### src/rtl/prt_vtb_ctl_pkg.sv
// Shared definitions for the Video Toolbox control block.
// Holds the local-bus address map, CTL/STATUS bit positions, the VPS commit
// FSM state type, bus/register structs and small index helpers.
package prt_vtb_ctl_pkg;

    localparam logic [7:0] ADR_CTL = 8'd0;
    localparam logic [7:0] ADR_IG  = 8'd1;
    localparam logic [7:0] ADR_OG  = 8'd2;
    localparam logic [7:0] ADR_VPS = 8'd3;
    localparam logic [7:0] ADR_STS = 8'd4;

    localparam int CTL_AINC   = 24;
    localparam int CTL_COMMIT = 25;
    localparam int CTL_IMM    = 26;

    localparam int STS_OVR  = 2;
    localparam int STS_WERR = 3;

    typedef enum logic [1:0] {IDLE, PEND, COPY} vps_state_e;

    typedef struct packed {
        logic [7:0]  adr;
        logic        wr;
        logic        rd;
        logic [31:0] din;
    } lb_t;

    typedef struct packed {
        logic       imm;
        logic       ainc;
        logic [7:0] vps_idx;
        logic [7:0] og_idx;
        logic [7:0] ig_idx;
    } ctl_t;

    typedef struct packed {
        logic acc;  // data access (rd or wr) decoded this cycle
        logic ok;   // current index is within the port range
    } port_acc_t;

    typedef port_acc_t ig_acc_t;
    typedef port_acc_t og_acc_t;

    function automatic logic idx_in_range(input logic [7:0] idx, input int unsigned n);
        return 32'(idx) < n;
    endfunction

    // Any index at or beyond the last slot restarts at 0.
    function automatic logic [7:0] idx_next(input logic [7:0] idx, input int unsigned n);
        return (32'(idx) >= n - 1) ? 8'h00 : idx + 8'd1;
    endfunction

endpackage

### src/rtl/prt_vtb_ctl_mc_if.sv
// Local-bus interface: address, write/read strobes, write data in,
// read data out and read-valid.
// lb_in  : slave side (the control block)
// lb_out : master side (the bus driver)
interface prt_dp_lb_if;
    logic [7:0]  adr;
    logic        wr;
    logic        rd;
    logic [31:0] din;
    logic [31:0] dout;
    logic        vld;

    modport lb_in  (input adr, wr, rd, din, output dout, vld);
    modport lb_out (output adr, wr, rd, din, input dout, vld);
endinterface

### src/rtl/prt_vtb_vps_seq.sv
// VPS double-buffer sequencer.
// Holds the shadow and active tables, the IDLE/PEND/COPY commit FSM, the
// sticky overrun/write-error flags and the commit counter, and streams the
// table as an indexed burst.
// Ports: clk/rst_n; sof; commit/imm request; shadow write (we/waddr/wdat);
// shadow read (raddr/rdat); flag clears; status (pend/busy/ovr/werr/ccnt);
// stream (idx/dat/vld/done).
module prt_vtb_vps_seq
    import prt_vtb_ctl_pkg::*;
#(
    parameter int P_VPS_DEPTH = 16,
    parameter int P_VPS_WIDTH = 16,
    localparam int AW = $clog2(P_VPS_DEPTH)
) (
    input  logic                   clk,
    input  logic                   rst_n,
    input  logic                   sof,
    input  logic                   commit,
    input  logic                   imm,
    input  logic                   we,
    input  logic [AW-1:0]          waddr,
    input  logic [P_VPS_WIDTH-1:0] wdat,
    input  logic [AW-1:0]          raddr,
    output logic [P_VPS_WIDTH-1:0] rdat,
    input  logic                   ovr_clr,
    input  logic                   werr_clr,
    output logic                   pend,
    output logic                   busy,
    output logic                   ovr,
    output logic                   werr,
    output logic [7:0]             ccnt,
    output logic [AW-1:0]          idx,
    output logic [P_VPS_WIDTH-1:0] dat,
    output logic                   vld,
    output logic                   done
);

    localparam logic [AW-1:0] LAST = AW'(P_VPS_DEPTH - 1);

    vps_state_e             state;
    logic [AW-1:0]          cnt;
    logic [P_VPS_WIDTH-1:0] shadow [P_VPS_DEPTH];
    logic [P_VPS_WIDTH-1:0] active [P_VPS_DEPTH];

    always_ff @(posedge clk or negedge rst_n) begin
        if (!rst_n) begin
            state <= IDLE;
            cnt   <= '0;
            done  <= 1'b0;
            ovr   <= 1'b0;
            werr  <= 1'b0;
            ccnt  <= '0;
            for (int unsigned i = 0; i < P_VPS_DEPTH; i++) begin
                shadow[i] <= '0;
                active[i] <= '0;
            end
        end else begin
            done <= 1'b0;

            if (we && state != COPY) shadow[waddr] <= wdat;

            // A new event wins over a clear arriving in the same cycle.
            if (commit && state != IDLE) ovr <= 1'b1;
            else if (ovr_clr)            ovr <= 1'b0;
            if (we && state == COPY)     werr <= 1'b1;
            else if (werr_clr)           werr <= 1'b0;

            case (state)
                IDLE: begin
                    cnt <= '0;
                    if (commit) state <= imm ? COPY : PEND;
                end
                PEND: begin
                    if (sof) state <= COPY;
                end
                COPY: begin
                    active[cnt] <= shadow[cnt];
                    if (cnt == LAST) begin
                        state <= IDLE;
                        cnt   <= '0;
                        done  <= 1'b1;
                        ccnt  <= ccnt + 8'd1;
                    end else begin
                        cnt <= cnt + 1'b1;
                    end
                end
                default: state <= IDLE;
            endcase
        end
    end

    // Stream outputs decode straight from state so an async reset zeroes
    // them at once.
    assign busy = (state == COPY);
    assign pend = (state == PEND);
    assign vld  = busy;
    assign idx  = busy ? cnt : '0;
    assign dat  = busy ? shadow[cnt] : '0;
    assign rdat = shadow[raddr];

endmodule

### src/rtl/prt_vtb_ctl.sv
// Video Toolbox control block top.
// Registered local bus (stage 1 decode/update, stage 2 read data), CTL
// index/auto-increment register, ingress readback, outgress drive registers
// and STATUS, wrapped around the VPS double-buffer sequencer.
// Ports: SYS_CLK_IN/SYS_RST_IN (async active-low); LB_IF local bus;
// IG_IN ingress words; OG_OUT outgress words; SOF_IN start-of-frame;
// VPS_IDX_OUT/VPS_DAT_OUT/VPS_VLD_OUT/VPS_DONE_OUT table stream.
module prt_vtb_ctl_mc
    import prt_vtb_ctl_pkg::*;
#(
    parameter     P_VENDOR    = "none",
    parameter int P_IG_PORTS  = 8,
    parameter int P_OG_PORTS  = 8,
    parameter int P_VPS_DEPTH = 16,
    parameter int P_VPS_WIDTH = 16
) (
    input  logic                           SYS_CLK_IN,
    input  logic                           SYS_RST_IN,
    prt_dp_lb_if.lb_in                     LB_IF,
    input  logic [P_IG_PORTS*32-1:0]       IG_IN,
    output logic [P_OG_PORTS*32-1:0]       OG_OUT,
    input  logic                           SOF_IN,
    output logic [$clog2(P_VPS_DEPTH)-1:0] VPS_IDX_OUT,
    output logic [P_VPS_WIDTH-1:0]         VPS_DAT_OUT,
    output logic                           VPS_VLD_OUT,
    output logic                           VPS_DONE_OUT
);

    localparam int VAW = $clog2(P_VPS_DEPTH);
    localparam int IGW = (P_IG_PORTS > 1) ? $clog2(P_IG_PORTS) : 1;
    localparam int OGW = (P_OG_PORTS > 1) ? $clog2(P_OG_PORTS) : 1;

    lb_t                    lb_q;
    ctl_t                   ctl_q;
    logic [31:0]            og_q [P_OG_PORTS];
    logic [31:0]            ig_w [P_IG_PORTS];
    logic [31:0]            rdata;
    ig_acc_t                ig_acc;
    og_acc_t                og_acc;
    logic                   vps_acc, vps_ok, vps_we;
    logic                   wr_ctl, wr_sts, commit, ovr_clr, werr_clr;
    logic [P_VPS_WIDTH-1:0] vps_rdat;
    logic                   pend, busy, ovr, werr;
    logic [7:0]             ccnt;

    for (genvar g = 0; g < P_IG_PORTS; g++) begin : g_ig
        assign ig_w[g] = IG_IN[g*32 +: 32];
    end
    for (genvar g = 0; g < P_OG_PORTS; g++) begin : g_og
        assign OG_OUT[g*32 +: 32] = og_q[g];
    end

    always_ff @(posedge SYS_CLK_IN or negedge SYS_RST_IN) begin
        if (!SYS_RST_IN) begin
            lb_q <= '0;
        end else begin
            lb_q.adr <= LB_IF.adr;
            lb_q.wr  <= LB_IF.wr;
            lb_q.rd  <= LB_IF.rd;
            lb_q.din <= LB_IF.din;
        end
    end

    always_comb begin
        ig_acc.acc = (lb_q.wr || lb_q.rd) && lb_q.adr == ADR_IG;
        ig_acc.ok  = idx_in_range(ctl_q.ig_idx, P_IG_PORTS);
        og_acc.acc = (lb_q.wr || lb_q.rd) && lb_q.adr == ADR_OG;
        og_acc.ok  = idx_in_range(ctl_q.og_idx, P_OG_PORTS);
        vps_acc    = (lb_q.wr || lb_q.rd) && lb_q.adr == ADR_VPS;
        vps_ok     = idx_in_range(ctl_q.vps_idx, P_VPS_DEPTH);
        vps_we     = lb_q.wr && lb_q.adr == ADR_VPS && vps_ok;
        wr_ctl     = lb_q.wr && lb_q.adr == ADR_CTL;
        wr_sts     = lb_q.wr && lb_q.adr == ADR_STS;
        commit     = wr_ctl && lb_q.din[CTL_COMMIT];
        ovr_clr    = wr_sts && lb_q.din[STS_OVR];
        werr_clr   = wr_sts && lb_q.din[STS_WERR];
    end

    always_ff @(posedge SYS_CLK_IN or negedge SYS_RST_IN) begin
        if (!SYS_RST_IN) begin
            ctl_q <= '0;
        end else if (wr_ctl) begin
            ctl_q.ig_idx  <= lb_q.din[7:0];
            ctl_q.og_idx  <= lb_q.din[15:8];
            ctl_q.vps_idx <= lb_q.din[23:16];
            ctl_q.ainc    <= lb_q.din[CTL_AINC];
            ctl_q.imm     <= lb_q.din[CTL_IMM];
        end else if (ctl_q.ainc) begin
            if (ig_acc.acc) ctl_q.ig_idx  <= idx_next(ctl_q.ig_idx, P_IG_PORTS);
            if (og_acc.acc) ctl_q.og_idx  <= idx_next(ctl_q.og_idx, P_OG_PORTS);
            if (vps_acc)    ctl_q.vps_idx <= idx_next(ctl_q.vps_idx, P_VPS_DEPTH);
        end
    end

    always_ff @(posedge SYS_CLK_IN or negedge SYS_RST_IN) begin
        if (!SYS_RST_IN) begin
            for (int unsigned i = 0; i < P_OG_PORTS; i++) og_q[i] <= '0;
        end else if (lb_q.wr && og_acc.acc && og_acc.ok) begin
            og_q[ctl_q.og_idx[OGW-1:0]] <= lb_q.din;
        end
    end

    // Read mux sees pre-update register values, so a same-cycle wr+rd
    // returns the old contents.
    always_comb begin
        rdata = '0;
        case (lb_q.adr)
            ADR_CTL: rdata = {5'b0, ctl_q.imm, 1'b0, ctl_q.ainc,
                              ctl_q.vps_idx, ctl_q.og_idx, ctl_q.ig_idx};
            ADR_IG:  if (ig_acc.ok) rdata = ig_w[ctl_q.ig_idx[IGW-1:0]];
            ADR_OG:  if (og_acc.ok) rdata = og_q[ctl_q.og_idx[OGW-1:0]];
            ADR_VPS: if (vps_ok)    rdata = 32'(vps_rdat);
            ADR_STS: rdata = {16'b0, ccnt, 4'b0, werr, ovr, busy, pend};
            default: rdata = '0;
        endcase
    end

    always_ff @(posedge SYS_CLK_IN or negedge SYS_RST_IN) begin
        if (!SYS_RST_IN) begin
            LB_IF.dout <= '0;
            LB_IF.vld  <= 1'b0;
        end else begin
            LB_IF.dout <= lb_q.rd ? rdata : '0;
            LB_IF.vld  <= lb_q.rd;
        end
    end

    prt_vtb_vps_seq #(
        .P_VPS_DEPTH (P_VPS_DEPTH),
        .P_VPS_WIDTH (P_VPS_WIDTH)
    ) u_seq (
        .clk      (SYS_CLK_IN),
        .rst_n    (SYS_RST_IN),
        .sof      (SOF_IN),
        .commit   (commit),
        .imm      (lb_q.din[CTL_IMM]),
        .we       (vps_we),
        .waddr    (ctl_q.vps_idx[VAW-1:0]),
        .wdat     (lb_q.din[P_VPS_WIDTH-1:0]),
        .raddr    (ctl_q.vps_idx[VAW-1:0]),
        .rdat     (vps_rdat),
        .ovr_clr  (ovr_clr),
        .werr_clr (werr_clr),
        .pend     (pend),
        .busy     (busy),
        .ovr      (ovr),
        .werr     (werr),
        .ccnt     (ccnt),
        .idx      (VPS_IDX_OUT),
        .dat      (VPS_DAT_OUT),
        .vld      (VPS_VLD_OUT),
        .done     (VPS_DONE_OUT)
    );

endmodule

### src/flat_wrapper.sv
// flat-port wrapper written by rule: the top's interface ports become plain ports
module prt_vtb_ctl_mc_flat import prt_vtb_ctl_pkg::*;
#(
    parameter     P_VENDOR    = "    ",
    parameter int P_IG_PORTS  = 8,
    parameter int P_OG_PORTS  = 8,
    parameter int P_VPS_DEPTH = 16,
    parameter int P_VPS_WIDTH = 16
)
  (SYS_CLK_IN, SYS_RST_IN, IG_IN, OG_OUT, SOF_IN, VPS_IDX_OUT, VPS_DAT_OUT, VPS_VLD_OUT, VPS_DONE_OUT, LB_IF_adr, LB_IF_wr, LB_IF_rd, LB_IF_din, LB_IF_dout, LB_IF_vld);
  prt_dp_lb_if LB_IF_i ();
  input  logic SYS_CLK_IN;
  input  logic SYS_RST_IN;
  input  logic [P_IG_PORTS*32-1:0] IG_IN;
  output logic [P_OG_PORTS*32-1:0] OG_OUT;
  input  logic SOF_IN;
  output logic [$clog2(P_VPS_DEPTH)-1:0] VPS_IDX_OUT;
  output logic [P_VPS_WIDTH-1:0] VPS_DAT_OUT;
  output logic VPS_VLD_OUT;
  output logic VPS_DONE_OUT;
  input wire logic [$bits(LB_IF_i.adr)-1:0] LB_IF_adr;
  input wire logic [$bits(LB_IF_i.wr)-1:0] LB_IF_wr;
  input wire logic [$bits(LB_IF_i.rd)-1:0] LB_IF_rd;
  input wire logic [$bits(LB_IF_i.din)-1:0] LB_IF_din;
  output wire logic [$bits(LB_IF_i.dout)-1:0] LB_IF_dout;
  output wire logic [$bits(LB_IF_i.vld)-1:0] LB_IF_vld;
  assign LB_IF_i.adr = LB_IF_adr;
  assign LB_IF_i.wr = LB_IF_wr;
  assign LB_IF_i.rd = LB_IF_rd;
  assign LB_IF_i.din = LB_IF_din;
  assign LB_IF_dout = LB_IF_i.dout;
  assign LB_IF_vld = LB_IF_i.vld;
  prt_vtb_ctl_mc #(.P_VENDOR(P_VENDOR), .P_IG_PORTS(P_IG_PORTS), .P_OG_PORTS(P_OG_PORTS), .P_VPS_DEPTH(P_VPS_DEPTH), .P_VPS_WIDTH(P_VPS_WIDTH)) u_core (.SYS_CLK_IN(SYS_CLK_IN), .SYS_RST_IN(SYS_RST_IN), .LB_IF(LB_IF_i), .IG_IN(IG_IN), .OG_OUT(OG_OUT), .SOF_IN(SOF_IN), .VPS_IDX_OUT(VPS_IDX_OUT), .VPS_DAT_OUT(VPS_DAT_OUT), .VPS_VLD_OUT(VPS_VLD_OUT), .VPS_DONE_OUT(VPS_DONE_OUT));
endmodule
### config.mk
export PLATFORM = asap7
export DESIGN_NAME = prt_vtb_ctl_mc_flat
export DESIGN_NICKNAME = d
export VERILOG_FILES = /design/src/rtl/prt_vtb_ctl_pkg.sv /design/src/rtl/prt_vtb_ctl_mc_if.sv /design/src/rtl/prt_vtb_vps_seq.sv /design/src/rtl/prt_vtb_ctl.sv /design/src/flat_wrapper.sv
export SDC_FILE = /design/constraint.sdc
export NUM_CORES = 1
export LEC_CHECK = 0
export CAP_MARGIN = 30
export CORE_MARGIN = 1
export CORE_UTILIZATION = 60
export CORNER = BC
export DETAILED_ROUTE_END_ITERATION = 12
export DONT_BUFFER_PORTS = 1
export HOLD_SLACK_MARGIN = 12.0
export PLACE_DENSITY = 0.8
export SLEW_MARGIN = 20
export SYNTH_ARGS = -nofsm -noshare
export SYNTH_HDL_FRONTEND = slang
export SYNTH_SLANG_ARGS = --single-unit
### constraint.sdc
# times in ps, capacitances in fF
create_clock -name SYS_CLK_IN -period 270 [get_ports SYS_CLK_IN]
set_input_delay 13.5 -clock SYS_CLK_IN [delete_from_list [all_inputs] [get_ports SYS_CLK_IN]]
set_output_delay 13.5 -clock SYS_CLK_IN [all_outputs]
set_load 1 [all_outputs]
## After elaboration in Yosys (flattened, before gate mapping)

Cells that the tools add are included.

| word-level totals | value |
|---|---|
| register bits | 630 |
| output and inout bits | 311 |
| word-level logic and storage cells | 152 |

| operators by class | value |
|---|---|
| $add $sub $neg | 5 |
| order comparisons | 12 |
| eq/ne operators | 11 |
| multiplexer cells | 46 |
| bitwise logic cells | 4 |
| reduce and logical (&&, ||, !) cells | 33 |

Operators with widths:

| operator | count |
|---|---|
| $bwmux W256 | 2 |
| $mux W32 | 8 |
| $bmux W32 S3 | 2 |
| $pmux W32 S5 | 1 |
| $bmux W16 S4 | 2 |
| $mux W16 | 7 |
| $demux W32 S3 | 1 |
| $demux W16 S4 | 1 |
| $mux W24 | 2 |
| $mux W8 | 6 |
| $add A8 B1 Y8 const B | 4 |
| $logic_and A1 B1 Y1 | 17 |
| $eq A8 B2 Y1 const B | 2 |
| $ge A8 B3 Y1 const B | 2 |
| $lt A8 B4 Y1 const B | 2 |
| $reduce_bool A2 Y1 | 8 |
| $ge A5 B5 Y1 const B | 2 |
| $not A4 Y5 | 2 |
| $eq A8 B1 Y1 const B | 1 |
| $eq A8 B3 Y1 const B | 1 |
| $ge A4 B4 Y1 const B | 2 |
| $ge A8 B4 Y1 const B | 1 |
| $logic_not A8 Y1 | 1 |
| $lt A8 B5 Y1 const B | 1 |
| 17 further kinds | 33 |

## Depth between registers and ports, before layout

Gate-level depths: netlist of run 1.

| logic depth | value |
|---|---|
| word-level depth | 7 |
| depth in mapped cells | 9 |

## Cells and area by module

From an unflattened synthesis of run 1, not the netlist that was laid out.

| unflattened totals | value |
|---|---|
| cell total of the unflattened synthesis | 4163 |
| area, all modules | 553.340 um^2 |

By module, submodules not included:

| module | times used | cells an instance | area an instance (um^2) | seq. area each (um^2) |
|---|---|---|---|---|
| prt_vtb_ctl_mc | 1 | 2304 | 308.469 | 135.332 |
| prt_vtb_vps_seq | 1 | 1859 | 244.871 | 103.489 |

## Least setup slack after synthesis of run 1

No wires, ideal clock.

| timing path | value |
|---|---|
| kind | flip-flop to flip-flop |
| start point | register u_core.u_seq.state[1] |
| end point | register u_core.u_seq.ccnt[7] |
| library setup time | 14.7 ps |
| data arrival time | 237.2 ps |
| required time | 255.3 ps |
| slack | 18.2 ps |
| stages on the path, launching flop included | 7 |
| path buffers | 0 |
| clock period less this slack | 251.8 ps |
| cells stage by stage | DFFASRHQNx1 -> INVx1 -> NAND2x1 -> OR3x1 -> OR4x1 -> OR5x1 -> XOR2x2 |

| on the way | value |
|---|---|
| cells in the longest elaborated chain, start to end | 2 |

Ends and longest elaborated chain:

| item | RTL line | source |
|---|---|---|
| start, declared | prt_vtb_vps_seq.sv:40 | `vps_state_e state;` |
| start signal, assigned | prt_vtb_vps_seq.sv:71 | `if (commit) state <= imm ? COPY : PEND;` |
| $eq A2 B2 Y1 | prt_vtb_vps_seq.sv:68 | `case (state)` |
| $reduce_and A2 Y1 (no line) | n/a |  |
| end signal, assigned | prt_vtb_vps_seq.sv:82 | `ccnt <= ccnt + 8'd1;` |
| end, declared | prt_vtb_vps_seq.sv:31 | `output logic [7:0] ccnt,` |

No other way between the ends.
A chain may end at the register's enable or synchronous reset.

## Worst setup path in the final report of run 1

| timing path | value |
|---|---|
| start point | register u_core.u_seq.cnt[1] |
| end point | output VPS_DAT_OUT[13] |

| on the way | value |
|---|---|
| cells in the longest elaborated chain, start to end | 5 |

Ends and longest elaborated chain:

| item | RTL line | source |
|---|---|---|
| start, declared | prt_vtb_vps_seq.sv:41 | `logic [AW-1:0] cnt;` |
| start signal, assigned | prt_vtb_vps_seq.sv:84 | `cnt <= cnt + 1'b1;` |
| $not A4 Y5 (implied by the code) | prt_vtb_vps_seq.sv:98 | `assign dat = busy ? shadow[cnt] : '0;` |
| $bmux W16 S4 | prt_vtb_vps_seq.sv:98 |  |
| $mux W16 (implied by the code) (2 in series) | prt_vtb_vps_seq.sv:98 |  |
| $mux W16 | prt_vtb_vps_seq.sv:98 |  |
| end, declared | flat_wrapper.sv:18 | `output logic [P_VPS_WIDTH-1:0] VPS_DAT_OUT;` |

No other way between the ends. The select of a mux whose other input is x is not followed.

==> results of run 1 <==
==> registers in the layout, indices dropped and copies added (netlist names) <==
signal	count
u_core.LB_IF.vld	1
u_core.u_seq.werr	1
u_core.LB_IF.dout	32
u_core.u_seq.shadow	256
u_core.u_seq.ovr	1
u_core.u_seq.done	1
u_core.OG_OUT	256
u_core.u_seq.ccnt	8
u_core.u_seq.cnt	4
u_core.ctl_q	26
u_core.u_seq.state	2
u_core.lb_q	42
==> routing by layer <==
| metal | track usage | vias to the layer above | wire (um) |
|---|---|---|---|
| M4 | 0.117 | 971 | 4020 |
| M2 | 0.404 | 25300 | 4650 |
| M3 | 0.388 | 5911 | 8730 |
| M1 | - | 16000 | - |
| M6 | 0.00715 | 6 | 97 |
| M5 | 0.0696 | 58 | 1120 |
| M7 | 0 | - | 0 |
==> area by class of cell <==
type / count / area [um2] / area share
multi-input combinational: 2636 / 268 / 0.400
sequential: 630 / 239 / 0.357
timing repair buffer: 1001 / 88.0 / 0.131
tie: 630 / 27.6 / 0.0411
inverter: 557 / 24.4 / 0.0364
clock buffer: 53 / 13.6 / 0.0203
tap: 281 / 8.19 / 0.0122
clock inverter: 10 / 1.49 / 0.00222
==> cell usage after synthesis (4+ instances only) <==
| cell | count | area share |
|---|---|---|
| OR2x2 | 5 | 0.00078 |
| AO221x1 | 5 | 0.0013 |
| BUFx12f | 5 | 0.0023 |
| OA31x2 | 5 | 0.0020 |
| XOR2x2 | 6 | 0.0017 |
| AO33x2 | 15 | 0.0039 |
| OA211x2 | 481 | 0.10 |
| BUFx2 | 358 | 0.047 |
| OAI22x1 | 10 | 0.0026 |
| NAND3x1 | 4 | 0.0011 |
| AND2x2 | 120 | 0.019 |
| AO32x1 | 8 | 0.0017 |
| NAND2x1 | 873 | 0.14 |
| BUFx3 | 11 | 0.0017 |
| OA22x2 | 17 | 0.0044 |
| NOR2x1 | 20 | 0.0031 |
| AND4x1 | 18 | 0.0033 |
| AND2x4 | 48 | 0.013 |
| OA21x2 | 440 | 0.080 |
| OA33x2 | 32 | 0.0083 |
| OAI21x1 | 27 | 0.0056 |
| OR3x1 | 151 | 0.024 |
| OR4x1 | 15 | 0.0027 |
| INVx1 | 557 | 0.044 |
| OR3x2 | 5 | 0.00091 |
| AO21x1 | 98 | 0.015 |
| DFFASRHQNx1 | 630 | 0.43 |
| OR5x1 | 7 | 0.0015 |
| AOI21x1 | 136 | 0.028 |
| AND3x1 | 70 | 0.011 |
==> cells by family (layout without fill, tap and decap cells) <==
logic type | Yosys count | count (layout)
buffers and inverters | 933 | 1621
AND/OR/NAND/NOR | 1344 | 1346
XOR/XNOR | 9 | 9
AO/OA/AOI/OAI | 1281 | 1281
other | 1 | 630
flip-flops | 630 | 630
==> final timing paths <==
kind                                      from               endpoint  slack (ps)  cells after the start
min in group asynchronous           SYS_RST_IN      u_core.OG_OUT[38]          22                      7
max                        u_core.u_seq.cnt[1]        VPS_DAT_OUT[13]         -38                      6
max in group asynchronous           SYS_RST_IN         u_core.lb_q[9]          73                      8
min reg2reg                    u_core.ctl_q[6]        u_core.ctl_q[6]          42                      1
max reg2reg                    u_core.ctl_q[1]  u_core.LB_IF.dout[16]         -20                     11
min                                  IG_IN[49]  u_core.LB_IF.dout[17]          14                      7
==> cell usage in the layout, fill, tap and decap left out, types with 6 or more instances in the layout <==
| cell | netlist | final |
|---|---|---|
| AO21x1 | 98 | 98 |
| TIEHIx1 | 1 | 630 |
| BUFx12 | 0 | 9 |
| AND3x1 | 70 | 70 |
| BUFx3 | 11 | 146 |
| BUFx2 | 358 | 747 |
| NAND2x1 | 873 | 868 |
| AND2x2 | 120 | 120 |
| XOR2x2 | 6 | 6 |
| BUFx16f | 0 | 35 |
| NOR2x1 | 20 | 19 |
| AND4x1 | 18 | 18 |
| DFFASRHQNx1 | 630 | 630 |
| OA211x2 | 481 | 481 |
| OA22x2 | 17 | 17 |
| AO33x2 | 15 | 15 |
| BUFx24 | 0 | 6 |
| OAI22x1 | 10 | 10 |
| BUFx12f | 5 | 17 |
| AOI21x1 | 136 | 136 |
| INVx1 | 557 | 555 |
| OR5x1 | 7 | 7 |
| OA33x2 | 32 | 32 |
| OR3x1 | 151 | 151 |
| BUFx8 | 0 | 10 |
| BUFx6f | 2 | 80 |
| AND2x4 | 48 | 48 |
| OAI21x1 | 27 | 27 |
| AO32x1 | 8 | 8 |
| OA21x2 | 440 | 440 |
| OR4x1 | 15 | 15 |
==> stage by stage <==
stage | setup slack [ps] | area [um2] | setup TNS (ps) | hold slack, ps | total power, uW
5_1_grt | -41.2 | 670 | -485 | 14.3 | 6390
2_1_floorplan | 18.2 | 587 | 0 | -3.40 | 3020
3_5_place_dp | 8.37 | 590 | 0 | -2.92 | 3220
3_3_place_gp | 8.48 | 590 | 0 | -2.77 | 3210
4_1_cts | -20.8 | 664 | -305 | 12.1 | 6170
6_report | -37.6 | 670 | -542 | 13.8 | 6290
==> worst min-delay path, delay by kind of cell <==
| kind | cells | cell delay (ps) |
|---|---|---|
| AND/OR/NAND/NOR | 1 | 5 |
| AO/OA/AOI/OAI | 4 | 60 |
| buffers and inverters | 2 | 29 |
==> what timing repair did <==
item,4_1_cts,5_1_grt
resized for setup,63,23
hold endpoints to repair,451,2
hold buffers,736,8
pin swaps,5,21
setup buffers,10,19
endpoints found under the setup margin,18,52
cloned,14,7
==> power groups by stage <==
stage | sequential (uW) | clock, uW | combinational, uW
after floorplan | 2130 | 0 | 889
after global placement | 2160 | 0 | 1050
after detailed placement | 2160 | 0 | 1060
after CTS | 2110 | 2730 | 1330
after global routing | 2110 | 2830 | 1450
final | 2110 | 2770 | 1410
==> reports/metrics.csv, run 1 <==
metric,value,unit
status,"finished, violations left",
violations,"max-slew violations, negative setup slack",
synth_xor_area_frac,0.00258,
critPathSlowestCell,OA211x2,
cts_inserted_buffers,35,
ir_worst_vdd,6.68,mV
synth_comb_area_leader,compound AO/OA/AOI/OAI gates,
drcViolationCount,0,
routabilityCongestion,0.648,
setup_violations,28,
synth_seq_cells,630,
cts_tree,done,
start_kind,flop,
cts_root_buffer,BUFx8,
num_io_pins,612,
grt.overflow.total,0,
slew_headroom,-0.0500,
synth_fa_ha_area_frac,0,
hpwl,12.4,mm
finalCritPeriodShare,1.14,
leakagePower,0.417,uW
grt_pass1_vias,41100,
tightestPinTransition,336,ps
antenna_left,0,
fin_skew,11.9,ps
synth_compound_area_frac,0.256,
layout-drive-gt1-share,0.409,
via_count,48200,
grt_usage,0.198,
synthSimpleGateAreaFrac,0.219,
first_pass_iters,5,
clk_pin_slew_worst_paths,22,ps
port_buffers,0,
core,921,um2
cap_violations,0,
finalCriticalPeriod,308,ps
area_growth_syn_to_layout,19.8,%
fmax,3250,MHz
clock_sinks,630,
cp.arrival,294,ps
die_x,32.5,um
power_frac_comb,0.225,
clkLatencyLatePin,81,ps
drtIter0Drc,1575,
syn_area_per_cell,0.133,um2
synthArstFlopShare,1.00,
critPathMaxFanout,36,
grt_max_degree,259,
place_inst,4940,
cp_cell_sequence,BUFx6f -> BUFx3 -> BUFx6f -> OA211x2 -> OR3x1 -> AO33x2,
start_util,0.607,
final_cells,5798,
yosysWarnings,1,
yosysSeqAreaShare,0.427,
cts_buffer_depth,3,
grt_pass1_wl,25.7,mm
clkPwrFrac,0.440,
finalCoreUtilization,0.727,
synth_top_flop_cell,DFFASRHQNx1,
cp_common_cell,BUFx6f,
setup.worst_path.class,reg -> out,
worst-path-buf-inv,3,
fin_nets,5792,
max_stage_delay,48,ps
finalMaxSlewViolations,21,
nFillCells,4328,
finalHoldViolCount,0,
fp.dieH,32.5,um
end_kind,primary output,
die_area,0.00106,mm2
synthDistinctLibCells,41,
num_rows,112,
cp_top_family,compound AO/OA/AOI/OAI gates,
synthesis.instances,4198,
hp-class,in -> reg,
syn_area,559,um2
totalWireLength,18.6,mm
share_seq_of_total_power,0.336,
via_per_inst,8.31,
cellPowerDensity,9400,mW/mm2
p_sw,2150,uW
postLayoutSetupSlackWorst,-37.6,ps
internal-power,4140,uW
switching_share,0.342,
htreeDepth,2,
n_antenna_cell,0,
avgRoutedWirePerCell,3.21,um
rsz0062_at_grt,yes,
crit_required,257,ps
No activity file was read; power rests on OpenSTA's default activity.
==> run 2: changes to the inputs <==
--- a/config.mk
+++ b/config.mk
@@ -12,7 +12,7 @@
 export DETAILED_ROUTE_END_ITERATION = 12
 export DONT_BUFFER_PORTS = 1
 export HOLD_SLACK_MARGIN = 12.0
-export PLACE_DENSITY = 0.8
+export PLACE_DENSITY = 0.78
 export SLEW_MARGIN = 20
 export SYNTH_ARGS = -nofsm -noshare
 export SYNTH_HDL_FRONTEND = slang
==> reports/metrics.csv, run 2 (synthesis results as in run 1) <==
metric,value,unit,change
drcViolationCount,0,,unchanged
start_kind,flop,,
port_buffers,0,,unchanged
nFillCells,4440,,+2.6%
finalMaxSlewViolations,50,,+140%
area_growth_syn_to_layout,20.1,%,
final_common_cell,NAND2x1,,
cp_common_cell,BUFx6f,,
cp.arrival,278,ps,-16 ps
cts_root_buffer,BUFx8,,
layout-drive-gt1-share,0.412,,+0.00213
avgRoutedWirePerCell,3.20,um,-0.48%
fin_skew,11.8,ps,-0.0711 ps
ir_worst_vdd,6.51,mV,-2.6%
tightestPinTransition,381,ps,+44.8 ps
fmax,3430,MHz,+5.4%
multi_input_area,268,um2,about the same
die_x,32.5,um,unchanged
final_cells,5818,,+0.34%
totalWireLength,18.6,mm,-0.13%
cellPowerDensity,9390,mW/mm2,-0.10%
num_rows,112,,unchanged
holdWs,16.3,ps,+2.53 ps
cp_cell_sequence,BUFx6f -> BUFx6f -> BUFx12f -> BUFx16f -> NAND2x2 -> OA211x2 -> OR3x1 -> AO33x2,,
tns,-296,ps,+246 ps
place_inst,4936,,-0.081%
setup_violations,19,,-32%
antenna_left,0,,unchanged
drtIter0Drc,1672,,+6.2%
setup.worst_path.class,reg -> out,,
cap_violations,0,,unchanged
htreeDepth,2,,unchanged
finalCritPeriodShare,1.08,,-0.0581
via_count,48300,,+0.27%
max_stage_delay,43,ps,-4 ps
slew_headroom,-0.190,,-0.140
leakagePower,0.417,uW,about the same
end_kind,primary output,,
postLayoutSetupSlackWorst,-21.9,ps,+15.7 ps
hp-class,in -> reg,,
clkLatencyLatePin,79,ps,-2 ps
grt_max_degree,260,,+0.39%
finalCriticalPeriod,292,ps,-15.7 ps
grt_usage,0.202,,+0.00377
fin_nets,5814,,+0.38%
start_util,0.607,,unchanged
placed_area,590,um2,about the same
grt_pass1_vias,42000,,+2.3%
clk_pin_slew_worst_paths,14,ps,-8 ps
cts_buffer_depth,3,,unchanged
clock_sinks,630,,unchanged
hpwl,12.4,mm,about the same
first_pass_iters,5,,unchanged
crit_required,257,ps,about the same
final_cell_mix,"NAND2x1, BUFx2, DFFASRHQNx1, TIEHIx1, INVx1",,
cts_tree,done,,
num_io_pins,612,,unchanged
routabilityCongestion,0.646,,-0.28%
finalHoldViolCount,0,,unchanged
fp.dieH,32.5,um,unchanged
status,"finished, violations left",,
n_antenna_cell,0,,unchanged
rsz0062_at_grt,yes,,
cts_inserted_buffers,35,,unchanged
grt.overflow.total,0,,unchanged
regArea,239,um2,unchanged
via_per_inst,8.31,,about the same
critPathMaxFanout,7,,-81%
core,921,um2,unchanged
grt_pass1_wl,26.2,mm,+1.8%
violations,"max-slew violations, negative setup slack",,
final_area,671,um2,+0.23%
die_area,0.00106,mm2,unchanged
critPathSlowestCell,DFFASRHQNx1,,
[run 2: power by group]
group,internal (uW),switching (uW)
clock network,1440,1310
logic,667,764
registers,2050,72.3
total,4150,2150
[run 2: what timing repair did]
action	4_1_cts	5_1_grt
endpoints found under the hold margin	447	1
cloned	19	3
setup buffers	7	11
endpoints found under the setup margin	16	52
hold buffers	777	2
gates resized for setup	51	21
pin swaps	21	11
[run 2: per-stage QoR]
stage,util,worst slack [ps],total power [uW]
after floorplan,-,18.2,3020
after global placement,0.640,18.9,3220
after detailed placement,0.640,17.0,3230
after CTS,0.725,-20.4,6200
after global routing,0.729,-30.4,6410
final,0.729,-21.9,6300
[run 2: metal layers]
layer | vias up | track usage | wire length (um)
M1 | 16000 | - | -
M2 | 25600 | 0.418 | 4870
M3 | 5747 | 0.393 | 8630
M4 | 916 | 0.116 | 3910
M5 | 38 | 0.0718 | 1110
M6 | 16 | 0.00430 | 61
M7 | - | 0.00141 | 20
[run 2: area by class of cell]
class / instances / area share
Clock inverter: 8 / 0.00219
Sequential cell: 630 / 0.356
Inverter: 557 / 0.0363
Tap cell: 281 / 0.0122
Timing Repair Buffer: 1025 / 0.134
Multi-Input combinational cell: 2634 / 0.399
Tie cell: 630 / 0.0410
Clock buffer: 53 / 0.0202
[run 2: final timing paths]
path	start	to	slack, ps	cells past startpoint
setup / recovery	u_core.u_seq.cnt[0]	VPS_DAT_OUT[4]	-22	8
hold / removal	IG_IN[41]	u_core.LB_IF.dout[9]	16	8
setup reg to reg	u_core.ctl_q[0]	u_core.LB_IF.dout[3]	-5	9
hold reg to reg	u_core.ctl_q[4]	u_core.ctl_q[4]	43	1
max in group asynchronous	SYS_RST_IN	u_core.u_seq.shadow[169]	76	10
min in group asynchronous	SYS_RST_IN	u_core.OG_OUT[4]	21	7
[run 2: worst max-delay path, delay by kind of cell, from the launching register on]
kind,cells,cell delay (ps)
buffers and inverters,4,64
AOI/OAI and AO/OA,2,62
DFF,1,43
and+or+nand+nor,2,26
==> run 3: changes to the inputs <==
--- a/config.mk
+++ b/config.mk
@@ -6,13 +6,15 @@
 export NUM_CORES = 1
 export LEC_CHECK = 0
 export CAP_MARGIN = 30
+export CELL_PAD_IN_SITES_DETAIL_PLACEMENT = 1
+export CELL_PAD_IN_SITES_GLOBAL_PLACEMENT = 2
 export CORE_MARGIN = 1
-export CORE_UTILIZATION = 60
+export CORE_UTILIZATION = 42
 export CORNER = BC
 export DETAILED_ROUTE_END_ITERATION = 12
 export DONT_BUFFER_PORTS = 1
 export HOLD_SLACK_MARGIN = 12.0
-export PLACE_DENSITY = 0.78
+export PLACE_DENSITY_LB_ADDON = 0.1
 export SLEW_MARGIN = 20
 export SYNTH_ARGS = -nofsm -noshare
 export SYNTH_HDL_FRONTEND = slang
==> reports/metrics.csv, run 3 (synthesis results as in run 1) <==
metric,value,unit,change
clkPwrFrac,0.445,,+0.008
routabilityCongestion,0.602,,-6.8%
cts_buffer_depth,3,,unchanged
hp-class,in -> reg,,
fin_skew,11.2,ps,-0.650 ps
die_area,0.00148,mm2,+40%
num_rows,134,,+20%
setup.worst_path.class,reg -> out,,
status,"finished, violations left",,
share_seq_of_total_power,0.325,,-0.011
ir_worst_vdd,5.27,mV,-19%
totalWireLength,21.9,mm,+18%
min_to,u_core.LB_IF.dout[5],,
die_x,38.5,um,+18%
holdWs,18.7,ps,+2.35 ps
final_cell_mix,"BUFx2, NAND2x1, DFFASRHQNx1, TIEHIx1, INVx1",,
fmax,3340,MHz,-2.6%
finalCritPeriodShare,1.11,,+0.0286
cts_tree,done,,
via_count,49100,,+1.5%
clkLatencyLatePin,81,ps,+2 ps
cap_violations,0,,unchanged
reg2regPathDepth,7,,-2
power_frac_comb,0.230,,+0.003
holdPathStages,6,,-2
finalMaxSlewViolations,0,,-100%
slew_headroom,0.410,,+0.600
place_ws,13.9,ps,-3.17 ps
port_buffers,0,,unchanged
cp.arrival,286,ps,+8 ps
rsz0062_at_grt,yes,,
start_util,0.424,,-0.183
num_io_pins,612,,unchanged
via_per_inst,8.09,,-2.6%
hold_path.startpoint,IG_IN[229],,
n_antenna_cell,0,,unchanged
grt_usage,0.171,,-0.0314
cellPowerDensity,9460,mW/mm2,+0.84%
start_kind,flop,,
first_pass_iters,4,,-1
r2r-start,u_core.lb_q[40],,
avgRoutedWirePerCell,3.61,um,+13%
setup_violations,49,,+30
htreeDepth,2,,unchanged
cts_inserted_buffers,37,,+5.7%
r2r-end,u_core.OG_OUT[193],,
area_growth_syn_to_layout,23.1,%,
fp.dieH,38.5,um,+18%
grt_max_degree,95,,-63%
r2r_slack,-6,ps,about the same
fin_nets,6006,,+3.3%
postLayoutSetupSlackWorst,-29.6,ps,-7.72 ps
final_common_cell,BUFx2,,
end_kind,primary output,,
internal-power,4270,uW,+2.8%
grt.overflow.total,0,,unchanged
core,0.00132,mm2,+43%
violations,negative setup slack,,
drcViolationCount,0,,unchanged
switching_share,0.345,,+0.00361
p_sw,2240,uW,+4.4%
grt_pass1_vias,43600,,+3.7%
clock_sinks,630,,unchanged
finalCriticalPeriod,300,ps,+7.72 ps
drtIter0Drc,1327,,-21%
grt_pass1_wl,29.9,mm,+14%
layout-drive-gt1-share,0.434,,+0.0221
cts_root_buffer,BUFx8,,
antenna_left,0,,unchanged
place_inst,5051,,+2.3%
tightestPinTransition,189,ps,-192 ps
crit_required,257,ps,about the same
finalHoldViolCount,0,,unchanged
leakagePower,0.429,uW,+2.9%
final_cells,6066,,+4.3%
critPathMaxFanout,8,,+1
clk_pin_slew_worst_paths,15,ps,about the same
hpwl,14.4,mm,+16%
run 3: cell types whose count changed in the layout (fill, tap and decap cells not counted), moves of 6 or more:
| cell | before | now |
|---|---|---|
| BUFx3 | 133 | 171 |
| AND2x4 | 51 | 44 |
| BUFx8 | 16 | 8 |
| BUFx6f | 72 | 101 |
| BUFx2 | 782 | 918 |
| NAND2x2 | 4 | 10 |
| NAND2x1 | 869 | 863 |
run 3: worst max path at each step:
stage                                     to  slack (ps)                  start
floorplan               u_core.u_seq.ccnt[7]          18  u_core.u_seq.state[1]
global placement    u_core.u_seq.shadow[185]          15        u_core.lb_q[39]
detailed placement   u_core.u_seq.shadow[68]          14        u_core.lb_q[39]
CTS                          VPS_DAT_OUT[10]         -34    u_core.u_seq.cnt[0]
global route                 VPS_DAT_OUT[10]         -39    u_core.u_seq.cnt[0]
finish                        VPS_DAT_OUT[7]         -30    u_core.u_seq.cnt[0]
run 3: area by class of cell:
type,count,area (um2)
Clock buffer,55,14.3
Clock inverter,9,1.46
Fill cell,9516,631
Inverter,557,24.4
Multi-Input combinational cell,2634,268
Sequential cell,630,239
Tap cell,336,9.80
Tie cell,630,27.6
Timing Repair Buffer,1215,104
run 3: critical path: stages (launching register included):
cell	delay (ps)
DFFASRHQNx1	51
BUFx6f	19
BUFx12f	14
BUFx12f	17
NAND2x1	7
OA211x2	26
OR3x1	28
AND3x1	16
OA21x2	17
run 3: layer usage:
layer | global-route usage | vias up | routed length [um]
M3 | 0.359 | 3879 | 10900
M4 | 0.0785 | 699 | 3000
M6 | 0.00208 | 10 | 32
M7 | 0.000786 | - | 13
M1 | - | 16400 | -
M2 | 0.344 | 28100 | 6890
M5 | 0.0521 | 14 | 1090
run 3: repair_timing:
| action | in CTS | in global routing |
|---|---|---|
| hold buffers | 912 | 0 |
| setup buffers | 6 | 21 |
| gates cloned | 8 | 4 |
| hold endpoints to repair | 706 | 0 |
| pin swaps | 27 | 25 |
| resized for setup | 55 | 59 |
| endpoints found under the setup margin | 18 | 113 |
run 3: per-stage QoR:
step	util	cell area (um2)	TNS (ps)	power, uW
after global routing	0.522	688	-578	6660
after detailed placement	0.453	597	0	3270
after floorplan	-	587	0	3020
after global placement	0.453	597	0	3270
final	0.522	688	-472	6510
after CTS	0.518	683	-482	6440
run 3: power groups by stage:
stage | combinational, uW | clock (uW) | sequential, uW
floorplan | 889 | 0 | 2130
global placement | 1100 | 0 | 2160
detailed placement | 1110 | 0 | 2160
CTS | 1420 | 2900 | 2120
global route | 1540 | 3000 | 2110
finish | 1500 | 2900 | 2110
